This design was run with a modified .lib file in place of the original IHP SG13G2 PDK's. Gate delays, capacitances and power were changed (see the excerpt below), so these are not the results of the original IHP SG13G2. The PDK's .lef, .gds and wire RC files are unchanged.

===== src/rtl/regfile_pkg.sv =====
// Shared definitions for the multi-port register file: clear FSM states,
// default geometry and a helper for locating a port inside a packed bus.
package regfile_pkg;

  typedef enum logic {
    RF_IDLE  = 1'b0,
    RF_CLEAR = 1'b1
  } rf_state_e;

  localparam int RF_DATA_W_DEF   = 8;
  localparam int RF_DEPTH_DEF    = 32;
  localparam int RF_NUM_WR_DEF   = 2;
  localparam int RF_NUM_RD_DEF   = 2;
  localparam int RF_BYPASS_DEF   = 1;
  localparam int RF_ZERO_REG_DEF = 0;

  function automatic int slice_lo(input int idx, input int width);
    return idx * width;
  endfunction

endpackage


===== src/rtl/rf_write_arbiter.sv =====
// Per-address write resolution: for every register, reports whether any port
// writes it this cycle and which data wins (highest-numbered port).
module rf_write_arbiter
  import regfile_pkg::*;
#(
  parameter int DATA_W = RF_DATA_W_DEF,
  parameter int DEPTH  = RF_DEPTH_DEF,
  parameter int NUM_WR = RF_NUM_WR_DEF,
  parameter int ADDR_W = $clog2(RF_DEPTH_DEF)
) (
  input  logic [NUM_WR-1:0]        wr_en,
  input  logic [NUM_WR*ADDR_W-1:0] wr_addr,
  input  logic [NUM_WR*DATA_W-1:0] wr_data,
  output logic [DEPTH-1:0]         addr_hit,
  output logic [DEPTH*DATA_W-1:0]  addr_data
);

  generate
    for (genvar gi = 0; gi < DEPTH; gi++) begin : g_addr
      logic              hit;
      logic [DATA_W-1:0] data;

      // Ascending scan so a later (higher) port overrides an earlier one.
      always_comb begin
        hit  = 1'b0;
        data = '0;
        for (int p = 0; p < NUM_WR; p++) begin
          if (wr_en[p] && wr_addr[slice_lo(p, ADDR_W) +: ADDR_W] == ADDR_W'(gi)) begin
            hit  = 1'b1;
            data = wr_data[slice_lo(p, DATA_W) +: DATA_W];
          end
        end
      end

      assign addr_hit[gi]                       = hit;
      assign addr_data[gi*DATA_W +: DATA_W]     = data;
    end
  endgenerate

endmodule


===== src/rtl/register_file_mp.sv =====
// Parametrised multi-port register file with write priority, optional
// write-first bypass, optional zero register and a sequenced soft clear.
module register_file_mp
  import regfile_pkg::*;
#(
  parameter int DATA_W   = RF_DATA_W_DEF,
  parameter int DEPTH    = RF_DEPTH_DEF,
  parameter int NUM_WR   = RF_NUM_WR_DEF,
  parameter int NUM_RD   = RF_NUM_RD_DEF,
  parameter int BYPASS   = RF_BYPASS_DEF,
  parameter int ZERO_REG = RF_ZERO_REG_DEF
) (
  input  logic                              clock,
  input  logic                              reset,
  input  logic [NUM_WR-1:0]                 wr_en,
  input  logic [NUM_WR*$clog2(DEPTH)-1:0]   wr_addr,
  input  logic [NUM_WR*DATA_W-1:0]          wr_data,
  input  logic [NUM_RD-1:0]                 rd_en,
  input  logic [NUM_RD*$clog2(DEPTH)-1:0]   rd_addr,
  output logic [NUM_RD*DATA_W-1:0]          rd_data,
  input  logic                              clear_req,
  output logic                              clear_busy,
  output logic                              clear_done
);

  localparam int ADDR_W = $clog2(DEPTH);

  logic [DATA_W-1:0] mem_reg [DEPTH];
  rf_state_e         state_reg;
  logic [ADDR_W-1:0] clr_ptr_reg;
  logic              clear_busy_reg;
  logic              clear_done_reg;

  logic [DEPTH-1:0]        addr_hit;
  logic [DEPTH*DATA_W-1:0] addr_data;

  rf_write_arbiter #(
    .DATA_W (DATA_W),
    .DEPTH  (DEPTH),
    .NUM_WR (NUM_WR),
    .ADDR_W (ADDR_W)
  ) u_arb (
    .wr_en     (wr_en),
    .wr_addr   (wr_addr),
    .wr_data   (wr_data),
    .addr_hit  (addr_hit),
    .addr_data (addr_data)
  );

  // Writes are only accepted in IDLE, which is exactly when clear_busy is low.
  always_ff @(posedge clock) begin
    if (reset) begin
      for (int a = 0; a < DEPTH; a++) mem_reg[a] <= '0;
      state_reg      <= RF_IDLE;
      clr_ptr_reg    <= '0;
      clear_busy_reg <= 1'b0;
      clear_done_reg <= 1'b0;
    end else begin
      clear_done_reg <= 1'b0;
      case (state_reg)
        RF_IDLE: begin
          for (int a = 0; a < DEPTH; a++) begin
            if (addr_hit[a] && !(ZERO_REG != 0 && a == 0))
              mem_reg[a] <= addr_data[slice_lo(a, DATA_W) +: DATA_W];
          end
          if (clear_req) begin
            state_reg      <= RF_CLEAR;
            clr_ptr_reg    <= '0;
            clear_busy_reg <= 1'b1;
          end
        end
        RF_CLEAR: begin
          mem_reg[clr_ptr_reg] <= '0;
          if (clr_ptr_reg == ADDR_W'(DEPTH - 1)) begin
            state_reg      <= RF_IDLE;
            clear_busy_reg <= 1'b0;
            clear_done_reg <= 1'b1;
          end else begin
            clr_ptr_reg <= clr_ptr_reg + 1'b1;
          end
        end
        default: state_reg <= RF_IDLE;
      endcase
    end
  end

  generate
    for (genvar gi = 0; gi < NUM_RD; gi++) begin : g_rd
      logic [ADDR_W-1:0] ra;
      logic [DATA_W-1:0] rd_val;

      assign ra = rd_addr[slice_lo(gi, ADDR_W) +: ADDR_W];

      always_comb begin
        rd_val = '0;
        if (rd_en[gi]) begin
          if (ZERO_REG != 0 && ra == '0)
            rd_val = '0;
          else if (BYPASS != 0 && !clear_busy_reg && addr_hit[ra])
            rd_val = addr_data[slice_lo(int'(ra), DATA_W) +: DATA_W];
          else
            rd_val = mem_reg[ra];
        end
      end

      assign rd_data[gi*DATA_W +: DATA_W] = rd_val;
    end
  endgenerate

  assign clear_busy = clear_busy_reg;
  assign clear_done = clear_done_reg;

endmodule


===== config.mk =====
export PLATFORM = ihp-sg13g2
export DESIGN_NAME = register_file_mp
export DESIGN_NICKNAME = d
export VERILOG_FILES = /design/src/rtl/regfile_pkg.sv /design/src/rtl/rf_write_arbiter.sv /design/src/rtl/register_file_mp.sv
export SDC_FILE = /design/constraint.sdc
export NUM_CORES = 1
export LEC_CHECK = 0
export BUFFER_PORTS_ARGS = -buffer_cell sg13g2_buf_2
export CORE_MARGIN = 20
export CORE_UTILIZATION = 60
export DETAILED_ROUTE_END_ITERATION = 12
export GPL_ROUTABILITY_DRIVEN = 0
export LIB_FILES = /design/modified/sg13g2_stdcell_typ_1p20V_25C.lib
export PLACE_DENSITY = 0.87
export RECOVER_POWER = 50
export SYNTH_ARGS = -nofsm -noshare
export SYNTH_HDL_FRONTEND = slang
export SYNTH_SLANG_ARGS = --single-unit

===== constraint.sdc =====
create_clock -name clock -period 2.8 [get_ports clock]
set_clock_uncertainty 0.05 [all_clocks]
set_input_delay 0.28 -clock clock [delete_from_list [all_inputs] [get_ports clock]]
set_output_delay 0.28 -clock clock [all_outputs]
set_load 0.1 [all_outputs]

===== ihp-sg13g2_excerpts/config.mk =====
# Excerpt of ihp-sg13g2/config.mk
# A value set with ?= is a default, which the design's own settings replace.
export DONT_USE_CELLS += \
sg13g2_lgcp_1 \
sg13g2_sighold \
sg13g2_slgcp_1 \
sg13g2_dfrbp_2
export IO_PLACER_V ?= Metal2
export IO_PLACER_H ?= Metal3
export CORE_MARGIN ?= 17.5
export PLACE_DENSITY ?= 0.65
export MIN_ROUTING_LAYER    ?= Metal2
export MAX_ROUTING_LAYER    ?= Metal5

===== ihp-sg13g2_excerpts/tech.lef =====
# Excerpt of ihp-sg13g2/lef/sg13g2_tech.lef
LAYER Metal2
  TYPE ROUTING ;
  DIRECTION VERTICAL ;
  PITCH 0.48 ;
  WIDTH 0.20 ;
END Metal2
LAYER Metal3
  TYPE ROUTING ;
  DIRECTION HORIZONTAL ;
  PITCH 0.42 ;
  WIDTH 0.20 ;
END Metal3
LAYER Metal4
  TYPE ROUTING ;
  DIRECTION VERTICAL ;
  PITCH 0.48 ;
  WIDTH 0.20 ;
END Metal4
LAYER Metal5
  TYPE ROUTING ;
  DIRECTION HORIZONTAL ;
  PITCH 0.42 ;
  WIDTH 0.20 ;
END Metal5
# Excerpt of ihp-sg13g2/lef/sg13g2_stdcell.lef
SITE CoreSite
  CLASS CORE ;
  SIZE 0.48 BY 3.78 ;
END CoreSite

===== ihp-sg13g2_excerpts/setRC.tcl =====
# Excerpt of ihp-sg13g2/setRC.tcl
# Resistance in kohm and capacitance in pF, per um of wire. Final timing uses extracted values instead.
set_layer_rc -layer Metal2 -resistance 2.53519E-03 -capacitance 1.69121E-04
set_layer_rc -layer Metal3 -resistance 1.54329E-03 -capacitance 1.82832E-04
set_layer_rc -layer Metal4 -resistance 6.31424E-04 -capacitance 1.66454E-04
set_layer_rc -layer Metal5 -resistance 6.84051E-04 -capacitance 8.57431E-05
set_wire_rc -signal -resistance 2.07259E-03 -capacitance 1.73072E-04
set_wire_rc -clock -resistance 2.48603E-03 -capacitance 1.44812E-04

===== ihp-sg13g2_excerpts/modified/cells.lib =====
/* Modified .lib (not the original IHP SG13G2 values) */
/* Excerpt of the modified library that the flow read. It holds, for a selection of cell families,
   the type with the most instances after synthesis (run 1). It also covers part of the worst setup
   path after synthesis (run 1). Delay tables are given for some arcs of that path, cut to the rows
   and columns near its slews and loads. Of an arc's conditions, only those that set its delay on
   the path are kept. Further tables are examples, with their first few index points only. Other
   cells, attributes and tables are omitted. */
/* /design/modified/sg13g2_stdcell_typ_1p20V_25C.lib (modified) */
library (sg13g2_stdcell_typ_1p20V_25C) {
  delay_model : table_lookup;
  capacitive_load_unit (1,pf);
  leakage_power_unit : "1pW";
  time_unit : "1ns";
  voltage_unit : "1V";
  input_threshold_pct_fall : 50;
  input_threshold_pct_rise : 50;
  nom_voltage : 1.2;
  output_threshold_pct_fall : 50;
  output_threshold_pct_rise : 50;
  slew_lower_threshold_pct_fall : 20;
  slew_lower_threshold_pct_rise : 20;
  slew_upper_threshold_pct_fall : 80;
  slew_upper_threshold_pct_rise : 80;
  power_lut_template (POWER_7x7ds1) {
    variable_1 : input_transition_time;
    variable_2 : total_output_net_capacitance;
  }
  lu_table_template (TIMING_DELAY_7x7ds1) {
    variable_1 : input_net_transition;
    variable_2 : total_output_net_capacitance;
  }
  power_lut_template (passive_POWER_7x1ds1) {
    variable_1 : input_transition_time;
  }
  cell (sg13g2_a21oi_1) {
    area : 9.072;
    cell_leakage_power : 93.8711;
    pin (Y) {
      direction : "output";
      function : "!((A1*A2)+B1)";
      timing () {
        related_pin : "B1";
        timing_sense : negative_unate;
        timing_type : combinational;
        when : "(A1 * !A2)";
        cell_fall (TIMING_DELAY_7x7ds1) {
          index_1 ("0.0186, 0.0966");
          index_2 ("0.001, 0.0234, 0.039");
          values ( \
            "0.0186993, 0.0624566, 0.0916272", \
            "0.0370007, 0.101239, 0.132957" \
          );
        }
      }
    }
    pin (A1) {
      direction : "input";
      capacitance : 0.00274267;
      rise_capacitance : 0.00271719;
      fall_capacitance : 0.00276815;
    }
    pin (A2) {
      direction : "input";
      capacitance : 0.00277504;
      rise_capacitance : 0.0028172;
      fall_capacitance : 0.00273288;
    }
    pin (B1) {
      direction : "input";
      capacitance : 0.00261924;
      rise_capacitance : 0.00268341;
      fall_capacitance : 0.00255509;
    }
  }
  cell (sg13g2_and2_1) {
    area : 9.072;
    cell_leakage_power : 185.774;
    pin (X) {
      direction : "output";
      function : "(A*B)";
    }
    pin (A) {
      direction : "input";
      capacitance : 0.00231373;
      rise_capacitance : 0.00231538;
      fall_capacitance : 0.00231207;
    }
    pin (B) {
      direction : "input";
      capacitance : 0.00230787;
      rise_capacitance : 0.00235644;
      fall_capacitance : 0.00225929;
    }
  }
  cell (sg13g2_and4_1) {
    area : 14.5152;
    pin (X) {
      direction : "output";
      function : "(A*B*C*D)";
      timing () {
        related_pin : "D";
        timing_sense : positive_unate;
        timing_type : combinational;
        cell_rise (TIMING_DELAY_7x7ds1) {
          index_1 ("0.0186, 0.0966, 0.174");
          index_2 ("0.001, 0.0234");
          values ( \
            "0.0768179, 0.122383", \
            "0.0921905, 0.137966", \
            "0.103481, 0.149832" \
          );
        }
      }
    }
    pin (A) {
      direction : "input";
      capacitance : 0.00215649;
      rise_capacitance : 0.00214432;
      fall_capacitance : 0.00216866;
    }
    pin (B) {
      direction : "input";
      capacitance : 0.00227117;
      rise_capacitance : 0.00230254;
      fall_capacitance : 0.00223979;
    }
    pin (C) {
      direction : "input";
      capacitance : 0.00226698;
      rise_capacitance : 0.00230682;
      fall_capacitance : 0.00222714;
    }
    pin (D) {
      direction : "input";
      capacitance : 0.00227423;
      rise_capacitance : 0.00232266;
      fall_capacitance : 0.00222579;
    }
  }
  cell (sg13g2_buf_1) {
    area : 7.2576;
    cell_leakage_power : 98.1821;
    pin (X) {
      direction : "output";
      function : "A";
      internal_power () {
        related_pin : "A";
        rise_power (POWER_7x7ds1) {
          index_1 ("0.0186, 0.0966, 0.174");
          index_2 ("0.001, 0.0234, 0.039");
          values ( \
            "0.00554299, 0.00594069, 0.00593047", \
            "0.00527976, 0.00560574, 0.00568023", \
            "0.00531661, 0.00555574, 0.0055641" \
          );
        }
      }
    }
    pin (A) {
      direction : "input";
      capacitance : 0.002535;
      rise_capacitance : 0.00256786;
      fall_capacitance : 0.00250214;
    }
  }
  cell (sg13g2_buf_8) {
    area : 23.5872;
    pin (X) {
      direction : "output";
      function : "A";
      timing () {
        related_pin : "A";
        timing_sense : positive_unate;
        timing_type : combinational;
        cell_rise (TIMING_DELAY_7x7ds1) {
          index_1 ("0.0186, 0.0966");
          index_2 ("0.001, 0.1872, 0.312");
          values ( \
            "0.0368745, 0.0849493, 0.113901", \
            "0.0618278, 0.110679, 0.139533" \
          );
        }
      }
    }
    pin (A) {
      direction : "input";
      capacitance : 0.00959367;
      rise_capacitance : 0.00975391;
      fall_capacitance : 0.00943345;
    }
  }
  cell (sg13g2_dfrbpq_1) {
    area : 48.9888;
    cell_leakage_power : 704.512;
    pin (Q) {
      direction : "output";
      function : "IQ";
      timing () {
        related_pin : "CLK";
        timing_sense : non_unate;
        timing_type : rising_edge;
        cell_rise (TIMING_DELAY_7x7ds1) {
          index_1 ("0.0186, 0.0966, 0.174");
          index_2 ("0.001, 0.0234");
          values ( \
            "0.090661, 0.128502", \
            "0.112452, 0.150627", \
            "0.12734, 0.165445" \
          );
        }
      }
    }
    pin (CLK) {
      direction : "input";
      capacitance : 0.00279738;
      rise_capacitance : 0.00299904;
      fall_capacitance : 0.0025621;
      internal_power () {
        rise_power (passive_POWER_7x1ds1) {
          index_1 ("0.0186, 0.0966, 0.174");
          values ( \
            "0.0117096, 0.0113001, 0.0113281" \
          );
        }
      }
    }
    pin (D) {
      direction : "input";
      capacitance : 0.00143382;
      rise_capacitance : 0.00142363;
      fall_capacitance : 0.00144402;
    }
    pin (RESET_B) {
      direction : "input";
      capacitance : 0.00513753;
      rise_capacitance : 0.00514756;
      fall_capacitance : 0.00512916;
    }
    ff (IQ,IQN) {
      clear : "RESET_B'";
      clocked_on : "CLK";
      next_state : "D";
    }
  }
  cell (sg13g2_inv_1) {
    area : 5.4432;
    cell_leakage_power : 68.0435;
    pin (Y) {
      direction : "output";
      function : "!(A)";
      timing () {
        related_pin : "A";
        timing_sense : negative_unate;
        timing_type : combinational;
        cell_rise (TIMING_DELAY_7x7ds1) {
          index_1 ("0.0186, 0.0966, 0.174");
          index_2 ("0.001, 0.0234");
          values ( \
            "0.0106936, 0.0441464", \
            "0.0207134, 0.0662371", \
            "0.0257188, 0.0837356" \
          );
        }
      }
    }
    pin (A) {
      direction : "input";
      capacitance : 0.00312552;
      rise_capacitance : 0.00318193;
      fall_capacitance : 0.00306912;
    }
  }
  cell (sg13g2_mux2_1) {
    area : 18.144;
    pin (X) {
      direction : "output";
      function : "(!S*A0)+(S*A1)";
      timing () {
        related_pin : "S";
        timing_sense : negative_unate;
        timing_type : combinational;
        when : "(A0 * !A1)";
        cell_fall (TIMING_DELAY_7x7ds1) {
          index_1 ("0.0186, 0.0966");
          index_2 ("0.001, 0.0234, 0.039");
          values ( \
            "0.0693035, 0.102342, 0.120405", \
            "0.085996, 0.118998, 0.137123" \
          );
        }
      }
    }
    pin (A0) {
      direction : "input";
      capacitance : 0.00228005;
      rise_capacitance : 0.00231487;
      fall_capacitance : 0.00224523;
    }
    pin (A1) {
      direction : "input";
      capacitance : 0.00236538;
      rise_capacitance : 0.00240006;
      fall_capacitance : 0.0023307;
    }
    pin (S) {
      direction : "input";
      capacitance : 0.00414125;
      rise_capacitance : 0.0041792;
      fall_capacitance : 0.0041033;
    }
  }
  cell (sg13g2_mux4_1) {
    area : 38.1024;
    cell_leakage_power : 348.731;
    pin (X) {
      direction : "output";
      function : "(A0*(!S0*!S1))+(A1*(S0*!S1))+(A2*(!S0*S1))+(A3*(S0*S1))";
      internal_power () {
        related_pin : "S1";
        rise_power (POWER_7x7ds1) {
          index_1 ("0.0186, 0.0966");
          index_2 ("0.001, 0.0234");
          values ( \
            "0.0102623, 0.0106752", \
            "0.0106672, 0.0111673" \
          );
        }
      }
    }
    pin (A0) {
      direction : "input";
      capacitance : 0.00228157;
      rise_capacitance : 0.00231722;
      fall_capacitance : 0.00224591;
    }
    pin (A1) {
      direction : "input";
      capacitance : 0.00226299;
      rise_capacitance : 0.00229645;
      fall_capacitance : 0.00222953;
    }
    pin (A2) {
      direction : "input";
      capacitance : 0.00228046;
      rise_capacitance : 0.0023147;
      fall_capacitance : 0.00224623;
    }
    pin (A3) {
      direction : "input";
      capacitance : 0.0023311;
      rise_capacitance : 0.00236438;
      fall_capacitance : 0.00229782;
    }
    pin (S0) {
      direction : "input";
      capacitance : 0.006764;
      rise_capacitance : 0.00806114;
      fall_capacitance : 0.00546686;
    }
    pin (S1) {
      direction : "input";
      capacitance : 0.0041148;
      rise_capacitance : 0.00416011;
      fall_capacitance : 0.0040695;
    }
  }
  cell (sg13g2_nand2_1) {
    area : 7.2576;
    cell_leakage_power : 89.3702;
    pin (Y) {
      direction : "output";
      function : "!(A*B)";
    }
    pin (A) {
      direction : "input";
      capacitance : 0.00274163;
      rise_capacitance : 0.00278126;
      fall_capacitance : 0.00270201;
    }
    pin (B) {
      direction : "input";
      capacitance : 0.00282921;
      rise_capacitance : 0.00294123;
      fall_capacitance : 0.00271719;
    }
  }
  cell (sg13g2_nand2b_1) {
    area : 9.072;
    pin (Y) {
      direction : "output";
      function : "!(!A_N*B)";
      timing () {
        related_pin : "A_N";
        timing_sense : positive_unate;
        timing_type : combinational;
        cell_fall (TIMING_DELAY_7x7ds1) {
          index_1 ("0.0186, 0.0966");
          index_2 ("0.001, 0.0234, 0.039");
          values ( \
            "0.0369637, 0.0936247, 0.131431", \
            "0.0559663, 0.112977, 0.150875" \
          );
        }
      }
    }
    pin (A_N) {
      direction : "input";
      capacitance : 0.00213007;
      rise_capacitance : 0.00215849;
      fall_capacitance : 0.00210165;
    }
    pin (B) {
      direction : "input";
      capacitance : 0.0028741;
      rise_capacitance : 0.00298652;
      fall_capacitance : 0.00276169;
    }
  }
  cell (sg13g2_nor2_1) {
    area : 7.2576;
    cell_leakage_power : 67.9973;
    pin (Y) {
      direction : "output";
      function : "!(A+B)";
    }
    pin (A) {
      direction : "input";
      capacitance : 0.00343597;
      rise_capacitance : 0.00340376;
      fall_capacitance : 0.00346817;
    }
    pin (B) {
      direction : "input";
      capacitance : 0.00329854;
      rise_capacitance : 0.00338183;
      fall_capacitance : 0.00321523;
    }
  }
  cell (sg13g2_nor4_1) {
    area : 10.8864;
    pin (Y) {
      direction : "output";
      function : "!(A+B+C+D)";
      timing () {
        related_pin : "D";
        timing_sense : negative_unate;
        timing_type : combinational;
        cell_rise (TIMING_DELAY_7x7ds1) {
          index_1 ("0.0186, 0.0966, 0.174");
          index_2 ("0.001, 0.0234, 0.039");
          values ( \
            "0.0591644, 0.282768, 0.434996", \
            "0.0794645, 0.303913, 0.456853", \
            "0.0952317, 0.326407, 0.479218" \
          );
        }
      }
    }
    pin (A) {
      direction : "input";
      capacitance : 0.00337503;
      rise_capacitance : 0.00333621;
      fall_capacitance : 0.00341383;
    }
    pin (B) {
      direction : "input";
      capacitance : 0.00339339;
      rise_capacitance : 0.00338307;
      fall_capacitance : 0.0034037;
    }
    pin (C) {
      direction : "input";
      capacitance : 0.00335873;
      rise_capacitance : 0.00337437;
      fall_capacitance : 0.00334308;
    }
    pin (D) {
      direction : "input";
      capacitance : 0.00320083;
      rise_capacitance : 0.00330464;
      fall_capacitance : 0.00309702;
    }
  }
  cell (sg13g2_o21ai_1) {
    area : 9.072;
    cell_leakage_power : 110.177;
    pin (Y) {
      direction : "output";
      function : "!((A1+A2)*B1)";
      timing () {
        related_pin : "A1";
        timing_sense : negative_unate;
        timing_type : combinational;
        cell_rise (TIMING_DELAY_7x7ds1) {
          index_1 ("0.0186, 0.0966, 0.174");
          index_2 ("0.001, 0.0234, 0.039");
          values ( \
            "0.0521364, 0.174429, 0.258168", \
            "0.0743717, 0.199705, 0.283664", \
            "0.0888295, 0.221337, 0.305603" \
          );
        }
      }
    }
    pin (A1) {
      direction : "input";
      capacitance : 0.00286582;
      rise_capacitance : 0.00294455;
      fall_capacitance : 0.00278708;
    }
    pin (A2) {
      direction : "input";
      capacitance : 0.00283951;
      rise_capacitance : 0.00299841;
      fall_capacitance : 0.00268061;
    }
    pin (B1) {
      direction : "input";
      capacitance : 0.00272819;
      rise_capacitance : 0.00280468;
      fall_capacitance : 0.00265169;
    }
  }
  cell (sg13g2_or2_1) {
    area : 9.072;
    cell_leakage_power : 104.554;
    pin (X) {
      direction : "output";
      function : "(A+B)";
      timing () {
        related_pin : "A";
        timing_sense : positive_unate;
        timing_type : combinational;
        cell_rise (TIMING_DELAY_7x7ds1) {
          index_1 ("0.0186, 0.0966");
          index_2 ("0.001, 0.0234, 0.039");
          values ( \
            "0.0501664, 0.108883, 0.147539", \
            "0.0832421, 0.142425, 0.181127" \
          );
        }
      }
    }
    pin (A) {
      direction : "input";
      capacitance : 0.00286375;
      rise_capacitance : 0.00285279;
      fall_capacitance : 0.0028747;
    }
    pin (B) {
      direction : "input";
      capacitance : 0.00266466;
      rise_capacitance : 0.00272479;
      fall_capacitance : 0.00260451;
    }
  }
  cell (sg13g2_tiehi) {
    area : 7.2576;
    cell_leakage_power : 63.8727;
    pin (L_HI) {
      direction : "output";
      function : "1";
    }
  }
  cell (sg13g2_xnor2_1) {
    area : 14.5152;
    cell_leakage_power : 251.249;
    pin (Y) {
      direction : "output";
      function : "!(A^B)";
      timing () {
        related_pin : "A";
        timing_sense : non_unate;
        timing_type : combinational;
        cell_rise (TIMING_DELAY_7x7ds1) {
          index_1 ("0.0186, 0.0966, 0.174");
          index_2 ("0.001, 0.0234, 0.039");
          values ( \
            "0.0331816, 0.113713, 0.168572", \
            "0.0499821, 0.133336, 0.188416", \
            "0.0604188, 0.150284, 0.20584" \
          );
        }
      }
    }
    pin (A) {
      direction : "input";
      capacitance : 0.00685858;
      rise_capacitance : 0.00689908;
      fall_capacitance : 0.00681809;
    }
    pin (B) {
      direction : "input";
      capacitance : 0.00620774;
      rise_capacitance : 0.00623372;
      fall_capacitance : 0.00618175;
    }
  }
}

The following results are with the modified .lib, not the original.
* Cells and area after synthesis (run 1), for the excerpt's cell types
** Instances and area
- buf_1 :: number 395, area 2866.8 um^2
- nor2_1 :: number 360, area 2612.7 um^2
- dfrbpq_1 :: number 264, area 12933.0 um^2
- a21oi_1 :: number 236, area 2141.0 um^2
- nand2_1 :: number 212, area 1538.6 um^2
- mux4_1 :: number 211, area 8039.6 um^2
- o21ai_1 :: number 193, area 1750.9 um^2
- mux2_1 :: number 126, area 2286.1 um^2
- nand2b_1 :: number 90, area 816.5 um^2
- inv_1 :: number 50, area 272.2 um^2
- nor4_1 :: number 37, area 402.8 um^2
- or2_1 :: number 36, area 326.6 um^2
- and2_1 :: number 28, area 254.0 um^2
- buf_8 :: number 9, area 212.3 um^2
- and4_1 :: number 9, area 130.6 um^2
- xnor2_1 :: number 3, area 43.5 um^2
- tiehi :: number 1, area 7.3 um^2
- other types (19) :: number 1010, area 11170.9 um^2
- total :: number 3270, area 47805.5 um^2

* Slew, load and delay along the worst setup path after synthesis (run 1)
Ideal clock, no wire load.
** Launch
- Kind :: input-to-output
- Input arrival :: 0.2800 ns
** Arc by arc
- buf_8 :: pins A -> X, transitions rise -> rise, input transition 0.0000 ns, output load 0.0137 pF, cell delay 0.0342 ns
- and4_1 :: pins D -> X, transitions rise -> rise, input transition 0.0129 ns, output load 0.0026 pF, cell delay 0.0789 ns
- buf_1 :: pins A -> X, transitions rise -> rise, input transition 0.0204 ns, output load 0.0058 pF, cell delay 0.0427 ns
- buf_2 :: pins A -> X, transitions rise -> rise, input transition 0.0225 ns, output load 0.0267 pF, cell delay 0.0642 ns
- and2_1 :: pins B -> X, transitions rise -> rise, input transition 0.0429 ns, output load 0.0026 pF, cell delay 0.0469 ns
- buf_1 :: pins A -> X, transitions rise -> rise, input transition 0.0142 ns, output load 0.0233 pF, cell delay 0.0746 ns
- buf_1 :: pins A -> X, transitions rise -> rise, input transition 0.0680 ns, output load 0.0328 pF, cell delay 0.1076 ns
- mux2_1 :: pins S -> X, transitions rise -> fall, input transition 0.0934 ns, output load 0.0028 pF, cell delay 0.0880 ns
- a22oi_1 :: pins A1 -> Y, transitions fall -> rise, input transition 0.0178 ns, output load 0.0027 pF, cell delay 0.0536 ns
- a21oi_1 :: pins A1 -> Y, transitions rise -> fall, input transition 0.0556 ns, output load 0.0031 pF, cell delay 0.0527 ns
- nor4_1 :: pins D -> Y, transitions fall -> rise, input transition 0.0420 ns, output load 0.0027 pF, cell delay 0.0821 ns
- a21oi_1 :: pins B1 -> Y, transitions rise -> fall, input transition 0.0914 ns, output load 0.0021 pF, cell delay 0.0389 ns
- nand2b_1 :: pins A_N -> Y, transitions fall -> fall, input transition 0.0388 ns, output load 0.0027 pF, cell delay 0.0463 ns
- a221oi_1 :: pins A1 -> Y, transitions fall -> rise, input transition 0.0239 ns, output load 0.1000 pF, cell delay 0.8258 ns
** End of the path
- Arrival time :: 1.9166 ns
- Required time :: 2.4700 ns
- Path slack :: 0.5534 ns

The following results are with the modified .lib, not the original.
==> metrics.md, run 1 <==
| Metric | Value |
|---|---|
| Status | `finished with violations` |
| Failing checks | `design-rule violations` |
| Number of synthesized register bits | `264` |
| Final Total Pwr | `0.0109 W` |
| Sequential-to-total area share from yosys stat | `0.271` |
| Die Height | `322 um` |
| Drt wl/cell | `51.0 um` |
| Cts bufs inserted | `42` |
| Metal3 usage | `0.316` |
| HPWL Detailed | `147 mm` |
| Num rows | `73` |
| Post-CTS Setup Bufs | `0` |
| Slew margin rel. | `0.730` |
| Worst-skew pair later-pin latency | `0.18 ns` |
| DRT antenna net count | `0` |
| N_diodes | `0` |
| CP endpoint kind | `output port` |
| Via count | `33500` |
| Worst Setup Slack, final | `0.0804 ns` |
| Clock root buffer | `buf_16` |
| Die ar. | `104000 sq um` |
| Hold slack | `0.139 ns` |
| Req. time, crit path | `2.47 ns` |
| Initial Utilization | `0.615` |
| GRT Max-Usage Layer | `Metal2` |
| Final setup vio count | `0` |
| Tap cells | `0` |
| Cell area after synthesis | `47800 sq um` |
| Nets | `3624` |
| Area Overhead vs Synth | `8.12%` |
| P per Cell Area | `212 nW/um^2` |
| Vias in the first global route | `29500` |
| Crit path DAT | `2.39 ns` |
| Die width | `322 um` |
| Initial antenna violation count | `0` |
| Clock Path Buffers | `3` |
| Placed Cells incl. Taps | `3537` |
| Count of cell types in the netlist | `36` |
| Global Route Metal2 Usage | `0.454` |
| Syn Inst Count | `3270` |
| Residual DRC | `3` |
| Synth Area per Inst | `14.6 sq um` |
| Largest net degree at the start of global routing | `9` |
| CTS H-Tree Depth | `3` |
| Max rail drop VDD | `6.49 mV` |
| YS warnings | `1` |
| Final Non-Filler Cells | `3586` |
| First-pass DRT Iterations | `13` |
| Max-fanout violation count | `0` |
| Period utilization | `0.971` |
| First-pass GRT wire length | `253 mm` |
| Hold Buf Count CTS | `0` |
| Fraction of layout instances using a drive strength above 1 | `0.0351` |
| CTS tree | `built` |
| Final Max Slew Viols | `0` |
| Core Region | `77700 sq um` |
| GRT Residual Overflow | `0` |
| IO buf count | `60` |
| Fin. Hold Viols | `0` |
| Placement Setup Slack | `0.390 ns` |
| Slew @ Worst Pin | `0.677 ns` |
| Fillers | `3702` |
| Num Clock Sinks | `264` |
| Clock-pin slew on the worst setup and hold paths | `0.02 ns` |
| Crit path max fanout | `8` |
| Setup CP Type | `in -> out` |
| GR Metal4 Demand/Resource | `0.104` |
| Max Clk Rate | `368 MHz` |
| RSZ-0062 raised after global routing | `false` |
| Vias per inst | `9.35` |
| Boundary Pins | `61` |
| Gr usage total | `0.221` |
| Post-CTS Resized | `0` |
| CP startpoint kind | `input port` |
| Max reg flops | `256` |
| Final wirelength | `183 mm` |
| Tmin final | `2.72 ns` |
| Initial DRC count | `7118` |
| Max Cap Viol | `0` |
| Worst hold path type | `reg -> reg` |
| Setup TNS Final | `0 ns` |
| Pleak | `2020 nW` |
==> through the flow <==
step            util  area [sq um]
2_1_floorplan      -         49700
3_5_place_dp   0.637         49500
6_report       0.665         51700
3_3_place_gp   0.637         49500
4_1_cts        0.666         51700
5_1_grt        0.665         51700
==> worst max-delay path, stage by stage <==
cell and delay [ns]:
buf_1 0.05, buf_1 0.10, nand2b_1 0.19, nor3_1 0.52, a21oi_2 0.18, mux4_1 0.12, a221oi_1 0.19, a221oi_1 0.18
buf_1 0.14, a21oi_1 0.07, nor2b_1 0.16, buf_2 0.17
==> layer usage <==
layer   share of wire  vias up  routed length, um
Metal5          0.086        -              15800
Metal3           0.36     4754              66100
Metal2           0.33    14300              59600
Metal4           0.23     1612              41500
Metal1              -    12800                  -
==> cell usage in the layout, fill, tap and decap left out, types with 3 or more instances in the layout <==
cell / n
nor2_1: 362
buf_1: 421
mux4_1: 211
o21ai_1: 193
nand2_1: 212
and4_1: 9
nor3_1: 159
buf_2: 55
inv_1: 50
or2_1: 36
or3_1: 10
or4_1: 6
tiehi: 264
buf_16: 49
dfrbpq_1: 264
nand4_1: 152
and2_1: 28
nor2b_1: 35
nand3_1: 83
a22oi_1: 201
mux2_1: 126
nor2_2: 4
xnor2_1: 3
nand3b_1: 167
a21o_1: 46
a21oi_1: 238
and3_1: 11
nor3_2: 11
nor4_1: 37
a221oi_1: 44
nand2b_1: 90
a21oi_2: 4
==> cells in the mapped netlist <==
cell	number	share of area
nor2_2	6	0.0014
xor2_1	2	0.00061
or3_1	10	0.0027
nor2b_1	35	0.0066
nand4_1	152	0.035
and4_1	9	0.0027
or4_1	6	0.0018
nand2b_1	90	0.017
nor2_1	360	0.055
o21ai_1	193	0.037
buf_4	14	0.0043
a21oi_1	236	0.045
nand2_1	212	0.032
nor4_1	37	0.0084
and3_1	11	0.0029
nand3_1	83	0.016
mux4_1	211	0.17
nor2b_2	1	0.00027
nor3_2	13	0.0044
a221oi_1	44	0.013
nor3_1	157	0.030
tiehi	1	0.00015
and2_1	28	0.0053
inv_1	50	0.0057
or2_1	36	0.0068
a21o_1	46	0.012
xnor2_1	3	0.00091
buf_8	9	0.0044
buf_2	54	0.010
dfrbpq_1	264	0.27
nor4_2	2	0.00091
nand3b_1	167	0.044
a21oi_2	6	0.0018
buf_1	395	0.060
mux2_1	126	0.048
a22oi_1	201	0.046
==> cells by family (layout without fill, tap and decap cells) <==
kind of cell	count (synthesis)	count (layout)	share of synthesized area
other	1	264	0.000152
multiplexers	337	337	0.216
AO/OA/AOI/OAI	726	726	0.154
flip-flops	264	264	0.271
AND/OR/NAND/NOR	1415	1415	0.273
buffers and inverters	522	575	0.0846
XOR/XNOR	5	5	0.00152
==> power breakdown <==
group / internal, W / total, W / switching [W]
registers: 0.00544 / 0.00544 / 0.00000416
logic: 0.000724 / 0.00171 / 0.000984
clock network: 0.00248 / 0.00380 / 0.00132
==> path summary, 6_finish.rpt <==
kind	from	end	slack [ns]	depth (start not counted)
worst max-delay path	wr_addr[5]	rd_data[12]	0.08	12
worst min-delay path	mem_reg[1][4]$_SDFFE_PP0P_	mem_reg[1][4]$_SDFFE_PP0P_	0.14	2
worst max register to register	state_reg$_SDFF_PP0_	mem_reg[12][4]$_SDFFE_PP0P_	1.26	9
worst min register to register	mem_reg[1][4]$_SDFFE_PP0P_	mem_reg[1][4]$_SDFFE_PP0P_	0.14	2
==> final cells by class <==
cell class | instances | area (sq um) | share of cell area
repair buffers | 476 | 3550 | 0.0688
flip-flops and latches | 264 | 12900 | 0.250
inverters | 50 | 272 | 0.00526
multi-input cells | 2483 | 30800 | 0.596
clock buffers | 49 | 2220 | 0.0430
tie cells | 264 | 1920 | 0.0371
Power figures use the tool's default switching activity.
==> run 2: changes to the inputs <==
PLACE_DENSITY = 0.78   (was 0.87)
The following results are with the modified .lib, not the original.
==> run 2 against run 1 <==
  * The run now ends clean
  * Critical path depth rose by 1
  * Sequential share of layout area is essentially flat
  * Worst hold slack better by 0.0024 ns
  * Sequential power barely moved
  * Count of clock-buffer cells in the layout is the same
  * Worst setup slack better by 0.14 ns
  * Final cell count hardly changed
  * Fmax grew 5.4%
  * Utilization is essentially flat
  * Combinational power about the same
  * Global-route usage is 0.27 points higher
  * Design area about the same
==> metrics.md, run 2 (synthesized netlist as in run 1, its figures left out) <==
| Metric | Value |
|---|---|
| Status | `finished clean` |
| Area Overhead vs Synth | `8.14%` |
| CP delay by family, top | `simple AND/OR/NAND/NOR gates` |
| Pleak | `1990 nW` |
| CP endpoint | `rd_data[10]` |
| Fraction of layout instances using a drive strength above 1 | `0.0362` |
| CP endpoint kind | `output port` |
| Fillers | `3850` |
| Clock Path Buffers | `3` |
| Slew margin rel. | `0.643` |
| Slew @ Worst Pin | `0.895 ns` |
| CTS H-Tree Depth | `3` |
| Vias in the first global route | `29100` |
| Sequential Power Share | `0.499` |
| Initial DRC count | `5646` |
| Setup CP Type | `in -> out` |
| CP startpoint kind | `input port` |
| Cts bufs inserted | `42` |
| Crit path max fanout | `8` |
| Num rows | `73` |
| Max rail drop VDD | `5.00 mV` |
| Setup TNS Final | `0 ns` |
| Slowest CP cell | `nor4_1` |
| Launch point of the worst reg-to-reg path | `state_reg$_SDFF_PP0_` |
| Tap cells | `0` |
| Post-CTS Setup Bufs | `0` |
| Period utilization | `0.921` |
| Int Pwr | `0.00864 W` |
| Worst-path cell chain | `buf_1 -> buf_1 -> nand2b_1 -> buf_1 -> nor2_1 -> nand4_1 -> o21ai_1 -> nor2_1 -> nor4_1 -> a221oi_1 -> nor2b_1 -> a221oi_1 -> buf_2` |
| Buf+Inv Stages, Crit Path | `4` |
| Slowest Stage Delay on Critical Path | `0.35 ns` |
| Comb power frac | `0.156` |
| Nets | `3625` |
| RSZ-0062 raised after global routing | `false` |
| Max Clk Rate | `388 MHz` |
| Worst R2R Setup Slack | `1.10 ns` |
| Boundary Pins | `61` |
| Residual DRC | `0` |
| Reg2reg path depth | `5` |
| Drt wl/cell | `51.3 um` |
| Register area | `12900 sq um` |
| Final Max Slew Viols | `0` |
| Hold Buf Count CTS | `0` |
| Final Core Density | `0.665` |
| CTS tree | `built` |
| Reg-to-Reg End | `mem_reg[1][1]$_SDFFE_PP0P_` |
| First-pass DRT Iterations | `6` |
| Clock root buffer | `buf_16` |
| First-pass GRT wire length | `253 mm` |
| Tmin final | `2.58 ns` |
| Multi-input logic area | `30800 sq um` |
| Sw power | `0.00228 W` |
| Max Cap Viol | `0` |
| Fin. Hold Viols | `0` |
| Req. time, crit path | `2.47 ns` |
| Worst-skew pair later-pin latency | `0.18 ns` |
| Most frequent cells in the layout | `418 x buf_1, 362 x nor2_1, 264 x dfrbpq_1, 264 x tiehi, 238 x a21oi_1` |
| Vias per inst | `9.01` |
| Die width | `322 um` |
| Final setup vio count | `0` |
| Die Height | `322 um` |
| Max reg flops | `256` |
| Worst hold path type | `reg -> reg` |
| Final wirelength | `184 mm` |
| Cell repeated most along the worst path | `buf_1` |
| Crit path DAT | `2.25 ns` |
| Most common cell after layout, fill and taps aside | `buf_1` |
| Gr usage total | `0.224` |
| IO buf count | `60` |
| HPWL Detailed | `150 mm` |
| Num Clock Sinks | `264` |
| Via count | `32300` |
| Die ar. | `104000 sq um` |
| Clock Power Share | `0.346` |
| Clock-pin slew on the worst setup and hold paths | `0.02 ns` |
| Post-route cell area | `51700 sq um` |
| Initial Utilization | `0.615` |
| P per Cell Area | `211 nW/um^2` |
| DRT antenna net count | `0` |
| Initial antenna violation count | `0` |
| Post-CTS Resized | `0` |
| Max-fanout violation count | `0` |
| Worst Setup SP | `wr_addr[3]` |
| Largest net degree at the start of global routing | `9` |
| Crit path depth | `13` |
| DP Area | `49500 sq um` |
| Sw Share | `0.209` |
| GRT Residual Overflow | `0` |
| N_diodes | `0` |
| Core Region | `77700 sq um` |
## run 2: cell count changes in the layout (fill, tap and decap cells not counted)
cell,change
buf_1,-3
nor3_2,+1
nor4_1,+1
nor4_2,-1
nor3_1,-1
buf_2,+4
## run 2: worst min-delay path by stage
stage / slack [ns] / endpoint / start / cells after the start
floorplan: 0.12 / mem_reg[0][0]$_SDFFE_PP0P_ / mem_reg[0][0]$_SDFFE_PP0P_ / 2
global placement: 0.13 / mem_reg[3][6]$_SDFFE_PP0P_ / mem_reg[3][6]$_SDFFE_PP0P_ / 2
detailed placement: 0.14 / mem_reg[5][0]$_SDFFE_PP0P_ / mem_reg[5][0]$_SDFFE_PP0P_ / 2
CTS: 0.12 / clear_busy$_SDFFE_PP0P_ / reset / 2
global route: 0.15 / mem_reg[5][0]$_SDFFE_PP0P_ / mem_reg[5][0]$_SDFFE_PP0P_ / 2
finish: 0.14 / mem_reg[4][5]$_SDFFE_PP0P_ / mem_reg[4][5]$_SDFFE_PP0P_ / 2
## run 2: final cells by class
type,instances,share of cell area
multi-input cells,2483,0.596
flip-flops and latches,264,0.250
inverters,50,0.00526
tie cells,264,0.0371
repair buffers,477,0.0690
clock buffers,49,0.0430
## run 2: metrics by stage
stage	hold WS [ns]	power (W)	setup WS (ns)	cells
global placement	0.132	0.00705	0.456	3538
CTS	0.122	0.0108	0.440	3587
detailed placement	0.136	0.00706	0.450	3538
finish	0.142	0.0109	0.220	3587
global route	0.146	0.0110	0.255	3587
floorplan	0.125	0.00666	0.553	3533
## run 2: routing by layer
layer	wire length, um	GRT usage
Metal3	70800	0.329
Metal2	61200	0.456
Metal5	13600	0.0354
Metal4	38400	0.0944
## run 2: power by group through the flow
stage	combinational [W]	sequential (W)	clock [W]
finish	0.00170	0.00544	0.00377
floorplan	0.00119	0.00547	0
CTS	0.00160	0.00544	0.00375
detailed placement	0.00159	0.00547	0
global route	0.00170	0.00544	0.00389
global placement	0.00158	0.00547	0
## run 2: tightest hold or removal path: cells and delay by family, from the launching register on
family / cells / cell delay, ns
AOI/OAI and AO/OA: 1 / 0.04
DFF: 1 / 0.11
and+or+nand+nor: 1 / 0.02
